==> src/rtl/sc_port_router.sv <==
// Slow-control port router: steers one master transaction to the slave whose
// UDP port matches, and answers unmapped or silent-slave transactions itself.
module sc_port_router #(
  parameter int                   NPORTS      = 4,
  parameter logic [NPORTS*16-1:0] PORT_LIST   = {16'h1797, 16'h1978, 16'h1977, 16'h1877},
  parameter int                   TIMEOUT_CYC = 4096
) (
  input  logic                   clk,
  input  logic                   rst,
  input  logic [15:0]            sc_port,
  input  logic                   sc_frame,
  output logic                   sc_ack,
  output logic [31:0]            sc_rply_data,
  output logic [31:0]            sc_rply_error,
  output logic [NPORTS-1:0]      s_frame,
  input  logic [NPORTS-1:0]      s_ack,
  input  logic [NPORTS*32-1:0]   s_rply_data,
  input  logic [NPORTS*32-1:0]   s_rply_error,
  output logic                   busy,
  output logic [15:0]            timeout_cnt,
  output logic [15:0]            unmapped_cnt
);

  localparam int SW = (NPORTS > 1) ? $clog2(NPORTS) : 1;
  localparam int TW = $clog2(TIMEOUT_CYC + 1);
  localparam logic [TW-1:0] TLAST = TW'(TIMEOUT_CYC - 1);

  typedef enum logic [1:0] {IDLE, FWD, UNMAP, TOUT} state_t;

  state_t            state;
  logic [SW-1:0]     sel;
  logic [TW-1:0]     tcnt;
  logic              ack_seen;

  logic              hit;
  logic [SW-1:0]     hit_idx;
  logic [NPORTS-1:0] hit_mask;
  logic [NPORTS-1:0] sel_mask;
  logic              sel_ack;
  logic [31:0]       sel_data;
  logic [31:0]       sel_err;

  // Scanning from the top down lets the lowest matching index win.
  always_comb begin
    hit     = 1'b0;
    hit_idx = '0;
    for (int i = NPORTS - 1; i >= 0; i--) begin
      if (sc_port == PORT_LIST[i*16 +: 16]) begin
        hit     = 1'b1;
        hit_idx = SW'(i);
      end
    end
  end

  assign hit_mask = NPORTS'(1) << hit_idx;
  assign sel_mask = NPORTS'(1) << sel;
  assign sel_ack  = s_ack[sel];
  assign sel_data = s_rply_data[sel*32 +: 32];
  assign sel_err  = s_rply_error[sel*32 +: 32];
  assign busy     = (state != IDLE);

  always_ff @(posedge clk) begin
    if (rst) begin
      state         <= IDLE;
      sel           <= '0;
      tcnt          <= '0;
      ack_seen      <= 1'b0;
      sc_ack        <= 1'b0;
      s_frame       <= '0;
      sc_rply_data  <= '0;
      sc_rply_error <= '0;
      timeout_cnt   <= '0;
      unmapped_cnt  <= '0;
    end else begin
      case (state)
        IDLE: begin
          sc_ack  <= 1'b0;
          s_frame <= '0;
          if (sc_frame) begin
            if (hit) begin
              state    <= FWD;
              sel      <= hit_idx;
              s_frame  <= hit_mask;
              tcnt     <= '0;
              ack_seen <= 1'b0;
            end else begin
              state         <= UNMAP;
              sc_ack        <= 1'b1;
              sc_rply_data  <= '0;
              sc_rply_error <= 32'hFFFF_FFFF;
              if (unmapped_cnt != 16'hFFFF) unmapped_cnt <= unmapped_cnt + 16'd1;
            end
          end
        end

        FWD: begin
          sc_ack  <= sel_ack;
          s_frame <= sc_frame ? sel_mask : '0;
          if (sel_ack) begin
            sc_rply_data  <= sel_data;
            sc_rply_error <= sel_err;
            ack_seen      <= 1'b1;
          end
          // An ack on the terminal-count cycle keeps the transaction alive.
          if (!sc_frame && !sel_ack) begin
            state <= IDLE;
          end else if (!ack_seen && !sel_ack) begin
            tcnt <= tcnt + 1'b1;
            if (tcnt == TLAST) begin
              state         <= TOUT;
              s_frame       <= '0;
              sc_ack        <= sc_frame;
              sc_rply_data  <= '0;
              sc_rply_error <= 32'hFFFF_FFFE;
              if (timeout_cnt != 16'hFFFF) timeout_cnt <= timeout_cnt + 16'd1;
            end
          end
        end

        UNMAP, TOUT: begin
          sc_ack  <= sc_frame;
          s_frame <= '0;
          if (!sc_frame) state <= IDLE;
        end

        default: begin
          state   <= IDLE;
          sc_ack  <= 1'b0;
          s_frame <= '0;
        end
      endcase
    end
  end

endmodule

==> config.mk <==
export PLATFORM = asap7
export DESIGN_NAME = sc_port_router
export DESIGN_NICKNAME = d
export VERILOG_FILES = /design/src/rtl/sc_port_router.sv
export SDC_FILE = /design/constraint.sdc
export NUM_CORES = 1
export LEC_CHECK = 0
export ABC_CLOCK_PERIOD_IN_PS = 360
export BUFFER_PORTS_ARGS = -buffer_cell BUFx2_ASAP7_75t_R
export CORE_AREA = 2 2 17.7 17.9
export CORNER = BC
export CTS_CLUSTER_DIAMETER = 25
export CTS_CLUSTER_SIZE = 25
export DETAILED_ROUTE_END_ITERATION = 8
export DIE_AREA = 0 0 19.7 19.9
export PLACE_DENSITY = 0.82
export SETUP_SLACK_MARGIN = 15.0
export SLEW_MARGIN = 20
export SYNTH_ARGS = -nofsm -noshare
export SYNTH_HDL_FRONTEND = slang
export SYNTH_SLANG_ARGS = --single-unit
==> constraint.sdc <==
# times in ps, capacitances in fF
create_clock -name clk -period 360 [get_ports clk]
set_clock_uncertainty 10 [all_clocks]
set_input_delay 54 -clock clk [delete_from_list [all_inputs] [get_ports clk]]
set_output_delay 54 -clock clk [all_outputs]
set_load 1 [all_outputs]
## Word-level counts from Yosys, hierarchy flattened

Index checks and enable logic that the tools add are counted.

| word-level totals | value |
|---|---|
| ROM bits | 0 |
| logic and storage cells | 108 |
| bits in writable memories | 0 |
| input port bits | 279 |
| output and inout port bits | 102 |
| memories kept | 0 |
| bits in latches | 0 |
| bits in registers | 119 |

| cells by class | value |
|---|---|
| order comparisons | 1 |
| add/subtract/negate cells | 3 |
| reduce and logical (&&, ||, !) cells | 16 |
| eq/ne operators | 19 |
| bitwise operators | 2 |
| multiplexer cells | 53 |
| shifts and indexed selects | 4 |
| multipliers | 0 |
| div/mod/pow operators | 0 |

Operator list:

| kind | number |
|---|---|
| $mux W32 | 12 |
| $shiftx A128 B8 Y32 | 2 |
| $pmux W32 S2 | 2 |
| $eq A16 B13 Y1 const B | 4 |
| $mux W13 | 4 |
| $add A16 B1 Y16 const B | 2 |
| $ne A16 B16 Y1 const B | 2 |
| $pmux W13 S2 | 1 |
| $mux W4 | 6 |
| $mux W2 | 10 |
| $ne A2 B2 Y1 const B | 7 |
| $add A13 B1 Y13 const B | 1 |
| $eq A13 B12 Y1 const B | 1 |
| $mux W1 | 13 |
| $pmux W4 S3 | 1 |
| $reduce_and A4 Y1 | 3 |
| $reduce_and A5 Y1 | 2 |
| $shl A1 B2 Y4 const A | 2 |
| $ne A3 B3 Y1 const B | 2 |
| $pmux W2 S3 | 1 |
| $reduce_and A3 Y1 | 2 |
| $eq A2 B2 Y1 const B | 2 |
| $reduce_bool A2 Y1 | 2 |
| $logic_not A1 Y1 | 3 |
| 9 further kinds | 11 |

## Logic depth before layout (Yosys ltp)

Gate-level depths: netlist of run 1.

| depth | value |
|---|---|
| depth after elaboration | 9 |
| depth in mapped cells | 10 |
| mapped depth without buffers | 7 |

## Worst setup path before layout of run 1

OpenSTA, ideal clock, no wires.

| path | value |
|---|---|
| path type | register -> register |
| start | reg tcnt[0] |
| end | reg timeout_cnt[2] |
| setup time | 14.9 ps |
| data required time | 335.1 ps |
| arrival time | 242.1 ps |
| path buffers | 1 |
| slack | 93.0 ps |
| cell stages (with the launch flop) | 9 |
| period minus slack after synthesis | 267.0 ps |
| cells stage by stage | DFFHQNx1 -> OR4x1 -> OR4x1 -> NOR3x1 -> AND5x2 -> BUFx6f -> AND4x1 -> XNOR2x1 -> AND2x4 |

| between the ends | value |
|---|---|
| cells in the longest elaborated chain, start to end | 2 |

RTL lines:

| item | RTL line | text |
|---|---|---|
| from (decl) | 32 | `logic [TW-1:0] tcnt;` |
| from (signal assigned) | 108 | `tcnt <= tcnt + 1'b1;` |
| $eq A13 B12 Y1 | 109 | `if (tcnt == TLAST) begin` |
| $reduce_and A5 Y1 (no source line) | -- |  |
| to (signal assigned) | 115 | `if (timeout_cnt != 16'hFFFF) timeout_cnt <= timeout_cnt + 16'd1;` |
| to (decl) | 20 | `output logic [15:0] timeout_cnt,` |

No other way between the ends.
A chain may end at the register's enable or synchronous reset.

## Worst setup path after layout of run 1

| path | value |
|---|---|
| start | reg tcnt[0] |
| end | reg sc_rply_data[28] |

| between the ends | value |
|---|---|
| cells in the longest elaborated chain, start to end | 5 |

RTL lines:

| item | RTL line | text |
|---|---|---|
| $eq A13 B12 Y1 | 109 |  |
| $mux W32 | 109 |  |
| $mux W32 | 107 | `end else if (!ack_seen && !sel_ack) begin` |
| $mux W32 | 105 | `if (!sc_frame && !sel_ack) begin` |
| $pmux W32 S2 | 75 | `case (state)` |
| to (signal assigned) | 100 | `sc_rply_data <= sel_data;` |
| to (decl) | 13 | `output logic [31:0] sc_rply_data,` |

No other way between the ends.

==> impl_metrics.py, run 1 <==
metrics = {
    "cells_and_area": {
        "area_growth_pct": 27.6,
        "regArea_sq_um": 34.7,
        "multi_input_area_sq_um": 70.4,
        "n_antenna_cell": 0,
        "layout.nets": 1727,
        "final_cells": 1577,
        "final_common_cell": "BUFx2",
        "fillers": 1361,
        "layout-drive-gt1-share_pct": 49.0,
        "final_cell_mix": "BUFx2 (382), INVx1 (259), OA211x2 (169)",
    },
    "synthesis": {
        "syn_inst": 1114,
        "netlist_area_sq_um": 123,
        "yosys_register_bits": 119,
        "yosysTopAreaCell": "DFFHQNx1",
        "yosys-top-cells-area": "DFFHQNx1 (28%), OA211x2 (16%), NAND2x1 (10%)",
        "synthDistinctLibCells": 38,
        "synth_top_area_share_pct": 28.2,
        "yosys_warnings": 1,
        "syn_nets": 1393,
        "ys_seq_area_share_pct": 28.2,
        "synth_area_per_cell_sq_um": 0.111,
    },
    "cts": {
        "cts_tree": "done",
        "clockBufferDepth": 2,
        "cts-resized-gates": 0,
        "root_buffer": "BUFx4",
        "clk_pin_slew_worst_paths_ps": 11,
        "htree_levels": 4,
        "cts.sink_count": 119,
        "postCtsSetupRepairBufs": 0,
        "cts_buffers": 17,
        "cts_hold_buf": 0,
        "worstSkewPairLatency_ps": 63,
    },
    "detailed_routing": {
        "vias_per_cell": 7.09,
        "drt_first_pass_iters": 5,
        "wl_m4_microns": 557,
        "ant_nets": 0,
        "drc": 0,
        "routed_wl_mm": 3.72,
        "wl_m3_mm": 1.57,
        "vias": 11186,
        "post_drt_wl_per_cell_microns": 2.36,
        "wl_m2_mm": 1.20,
        "drt_iter0_markers": 228,
    },
    "place": {
        "dp_slack_ps": 48.7,
        "hpwlAfterDp_mm": 2.94,
        "dp.cells": 1544,
        "port_buffers": 380,
        "place_congestion": 0.600,
    },
    "setup_path": {
        "path_class": "flop to flop",
        "cp-end-kind": "flop",
        "cp.arrival_ps": 356,
        "required_ps": 408,
        "start_kind": "flop",
        "crit_fanout": 32,
    },
    "timing": {
        "setup_viol": 0,
        "hold_viol_final": 0,
        "fmax_mhz": 3240,
        "tightest_slew_ps": 277,
        "timing.final.ws_setup_ps": 51.7,
        "fin_crit_ps": 308,
        "rsz0062_at_grt": "false",
        "maxSlewHeadroom_pct": 13.4,
        "maxSlewViolCount": 0,
        "fin_setup_tns_ps": 0,
        "min_period_over_period_pct": 85.6,
    },
    "floorplan": {
        "core_area_sq_um": 244,
        "ios": 381,
        "die_area_sq_um": 392,
        "initial_core_util_pct": 50.4,
        "die_x_microns": 19.7,
        "fp.dieH_microns": 19.9,
        "fp-row-count": 58,
    },
    "global_route": {
        "overflow": 0,
        "grt_pass1_vias": 10149,
        "grtUsageTotal_pct": 10.9,
        "grt_max_degree": 132,
        "grt_pass1_wl_mm": 5.48,
    },
    "power_and_ir_drop": {
        "powerDensity_nw_per_um2": 10200,
        "ir_drop_v": 0.00476,
        "power.leakage_nw": 99.9,
    },
    "run": {
        "maxCapViolations": 0,
    },
    "status": {
        "status": "complete, no violations",
    },
    "hold_path": {
        "hp-class": "input pin to flop",
    },
}
-- metal layers --
metal | up-vias | share of wire, % | global-route usage (%)
M1 | 4391 | - | -
M2 | 5698 | 32 | 21.5
M3 | 842 | 42 | 19.9
M4 | 255 | 15 | 6.27
M5 | 0 | 11 | 6.40
M6 | 0 | 0 | 0
M7 | - | 0 | 0
-- cells by family (layout without fill, tap and decap cells) --
group	Yosys count	after routing	synth area share (%)
flops	119	119	28.2
compound gates	322	322	31.1
simple gates	311	311	23.6
buf+inv	344	691	14.7
xor+xnor	18	18	2.38
-- where the power goes --
part           switching [W]  internal, W
clock network       0.000226     0.000557
registers          0.0000115     0.000527
logic               0.000126     0.000149
total               0.000363      0.00123
-- worst max-delay path, cell delays in order, from the launching register on --
cell and delay [ps]:
DFFHQNx1 51, OR4x1 34, OR4x1 36, NOR3x1 16, AND5x2 46, NOR2x1 15, OA21x2 36, OA211x2 47
-- metrics by stage --
step | area [sq um] | hold WS (ps) | total power, W | utilization, %
floorplan | 123 | 34.3 | 0.000713 | -
global placement | 150 | 35.4 | 0.000825 | 61.2
detailed placement | 150 | 35.7 | 0.000827 | 61.2
CTS | 157 | 11.6 | 0.00160 | 64.2
global route | 157 | 10.8 | 0.00163 | 64.3
finish | 157 | 13.9 | 0.00160 | 64.3
-- final timing paths --
kind                      end  cells past startpoint  slack [ps]        startpoint
max          sc_rply_data[28]                      7          52           tcnt[0]
min                s_frame[1]                      3          14        sc_port[8]
max reg2reg  sc_rply_data[28]                      7          52           tcnt[0]
min reg2reg  sc_rply_error[0]                      3          37  sc_rply_error[0]
-- cells in the mapped netlist --
cell,n
OAI21x1,43
AND5x2,1
OR2x2,5
XOR2x2,1
NAND2x2,2
NOR2x1,20
AO32x1,1
AND2x4,3
NAND2x1,141
OA21x2,24
AND2x2,28
OR4x1,41
BUFx3,7
OA22x2,31
AO22x1,1
AO21x1,11
OA211x2,169
NOR3x1,4
AND4x2,1
OR3x1,12
INVx2,1
DFFHQNx1,119
BUFx6f,6
XNOR2x1,3
AND3x2,1
AO221x1,1
INVx1,259
AOI211x1,3
NAND3x1,1
AND3x1,29
AO211x2,2
OR5x1,6
AND4x1,16
XNOR2x2,14
AOI221x1,1
BUFx2,71
AOI21x1,34
AO22x2,1
-- flip-flops by register name (all words and copies together) (netlist names) --
register / flops
state: 2
unmapped_cnt: 16
s_frame: 4
sc_rply_data: 32
sel: 2
tcnt: 13
timeout_cnt: 16
sc_rply_error: 32
sc_ack: 1
ack_seen: 1
-- final cells by class --
type / count / area share (%)
Clock inverter: 3 / 0.158
Timing Repair Buffer: 399 / 19.1
Sequential cell: 119 / 22.1
Inverter: 260 / 7.24
Multi-Input combinational cell: 651 / 44.8
Tap cell: 116 / 2.15
Clock buffer: 29 / 4.42
Power figures use the tool's default switching activity.
==> run 2, diff against run 1 <==
--- a/config.mk
+++ b/config.mk
@@ -9,3 +9,3 @@
 export BUFFER_PORTS_ARGS = -buffer_cell BUFx2_ASAP7_75t_R
-export CORE_AREA = 2 2 17.7 17.9
+export CORE_AREA = 1.2 1.2 16.9 17.1
 export CORNER = BC
@@ -14,3 +14,3 @@
 export DETAILED_ROUTE_END_ITERATION = 8
-export DIE_AREA = 0 0 19.7 19.9
+export DIE_AREA = 0 0 18.1 18.3
 export PLACE_DENSITY = 0.82
==> constraint.sdc (replaced) <==
# times in ps, capacitances in fF
create_clock -name clk -period 360 [get_ports clk]
set_clock_uncertainty 10 [all_clocks]
set_input_delay 36 -clock clk [delete_from_list [all_inputs] [get_ports clk]]
set_output_delay 36 -clock clk [all_outputs]
set_load 1 [all_outputs]
==> run 2 against run 1 <==
Effect of this change:
- the run now ends with negative setup slack unresolved
- fmax shrank 15%
- clock power shrank 10%
- via count grew 0.26%
- worst hold slack lost 6.4 ps
- core utilization shrank 0.37 points
- final cell count shrank 0.32%
- worst setup slack lost 55 ps
- sequential power is essentially flat
- global-route usage grew 1.1 points
- largest cell class unchanged
- highest routed layer unchanged
==> impl_metrics.py, run 2 (same netlist as run 1, synthesis figures left out) <==
metrics = {
    "detailed_routing": {
        "wl_m3_mm": 1.57,
        "wl_m4_microns": 472,
        "vias": 11215,
        "ant_nets": 0,
        "post_drt_wl_per_cell_microns": 2.22,
        "drt_first_pass_iters": 4,
        "routed_wl_mm": 3.48,
        "vias_per_cell": 7.13,
        "wl_m2_mm": 1.14,
        "drc": 0,
        "drt_iter0_markers": 285,
    },
    "setup_path": {
        "r2r-start": "sel[0]",
        "cp.arrival_ps": 410,
        "cp_num_buf_inv": 2,
        "required_ps": 407,
        "crit_fanout": 127,
        "path_class": "flop to flop",
        "critPathMaxStageDelay_ps": 62,
        "critPathTopFamily": "buffers and inverters",
        "cp-end-kind": "flop",
        "cpMaxStageDelayCell": "DFFHQNx3",
        "start_kind": "flop",
        "worstPathCellList": "BUFx24 -> BUFx24 -> NAND2x1 -> OA211x2 -> OAI21x1 -> OA211x2",
        "startpoint": "sel[0]",
    },
    "timing": {
        "min_period_over_period_pct": 101,
        "fin_crit_ps": 363,
        "tightest_slew_ps": 257,
        "maxSlewViolCount": 0,
        "rsz0062_at_grt": "false",
        "maxSlewHeadroom_pct": 19.6,
        "timing.final.ws_setup_ps": -3.20,
        "fin_setup_tns_ps": -15.8,
        "hold_viol_final": 0,
        "setup_viol": 6,
        "fmax_mhz": 2750,
    },
    "cts": {
        "cts_tree": "done",
        "cts_buffers": 17,
        "cts.sink_count": 119,
        "postCtsSetupRepairBufs": 0,
        "clk_pin_slew_worst_paths_ps": 11,
        "worstSkewPairLatency_ps": 62,
        "root_buffer": "BUFx4",
        "clockBufferDepth": 2,
        "htree_levels": 4,
        "cts-resized-gates": 0,
    },
    "cells_and_area": {
        "n_antenna_cell": 0,
        "final_common_cell": "BUFx2",
        "layout-drive-gt1-share_pct": 48.8,
        "area_growth_pct": 26.9,
        "biggestRegsByFlops": "sc_rply_data (32), sc_rply_error (32)",
        "fin_area_sq_um": 156,
        "final_cells": 1572,
        "layout.nets": 1722,
        "final_cell_mix": "BUFx2 (383), INVx1 (259), OA211x2 (169)",
    },
    "power_and_ir_drop": {
        "powerDensity_nw_per_um2": 9680,
        "power_frac_seq_pct": 35.6,
        "p_clk_share_pct": 46.4,
        "internal_power_w": 0.00115,
        "ir_drop_v": 0.00334,
        "p_sw_w": 0.000362,
        "power.leakage_nw": 100,
        "switching_share_pct": 23.9,
        "fin_total_pwr_w": 0.00151,
        "power.share.combinational_pct": 18.0,
    },
    "run": {
        "maxCapViolations": 0,
    },
    "place": {
        "port_buffers": 380,
        "dp_slack_ps": 44.4,
        "place_congestion": 0.595,
        "dp.cells": 1537,
        "hpwlAfterDp_mm": 2.67,
        "placed_cell_area_sq_um": 149,
    },
    "floorplan": {
        "core_area_sq_um": 244,
        "die_x_microns": 18.1,
        "die_area_sq_um": 331,
        "ios": 381,
        "fp-row-count": 58,
        "initial_core_util_pct": 50.4,
        "fp.dieH_microns": 18.3,
    },
    "global_route": {
        "grt_pass1_vias": 10170,
        "grt_max_degree": 253,
        "grt_pass1_wl_mm": 5.13,
        "grtUsageTotal_pct": 12.0,
        "overflow": 0,
    },
    "hold_path": {
        "min_from": "sc_port[8]",
        "hp-class": "input pin to flop",
    },
    "status": {
        "status": "complete, but fails checks",
        "failed_checks": "negative setup slack",
    },
}
-- run 2: worst register-to-register path, delay by kind of cell (launching register included) --
kind | cells | stage delay, ps
AO/OA/AOI/OAI | 3 | 61
buffers and inverters | 2 | 174
flip-flops | 1 | 62
AND/OR/NAND/NOR | 1 | 52
-- run 2: worst paths after layout --
kind | end | slack [ps] | depth (start not counted)
worst max-delay path | sc_rply_data[17] | -3 | 6
worst min-delay path | s_frame[1] | 8 | 4
worst max register to register | sc_rply_data[17] | -3 | 6
worst min register to register | sc_rply_error[0] | 36 | 3
-- run 2: what timing repair did --
item	4_1_cts	5_1_grt
hold buffers	1	0
hold endpoints to repair	2	0
setup endpoints to repair	0	23
-- run 2: layout make-up --
| class | instances | area, sq um |
|---|---|---|
| Fill cell | 1303 | 88.1 |
| Multi-Input combinational cell | 651 | 70.4 |
| Sequential cell | 119 | 34.7 |
| Timing Repair Buffer | 394 | 30.0 |
| Inverter | 260 | 11.4 |
| Clock buffer | 27 | 5.96 |
| Tap cell | 116 | 3.38 |
| Clock inverter | 5 | 0.437 |
-- run 2: layer usage --
layer	vias up	part of all wire, %	GRT usage [%]
M1	4381	-	-
M5	0	8.4	6.37
M7	-	0	0
M3	897	45	22.7
M2	5675	33	25.6
M4	262	14	4.13
M6	0	0	0
-- run 2: power groups by stage --
stage,Clock (W),Sequential [W],Combinational [W]
floorplan,0,0.000551,0.000162
global placement,0,0.000553,0.000268
detailed placement,0,0.000553,0.000270
CTS,0.000706,0.000539,0.000272
global route,0.000722,0.000540,0.000284
finish,0.000701,0.000539,0.000273
-- run 2: per-stage QoR --
step / utilization [%] / hold slack, ps
CTS: 63.6 / 5.64
global placement: 61.0 / 34.6
global route: 63.9 / 5.54
detailed placement: 61.0 / 35.8
finish: 63.9 / 7.51
floorplan: - / 34.3
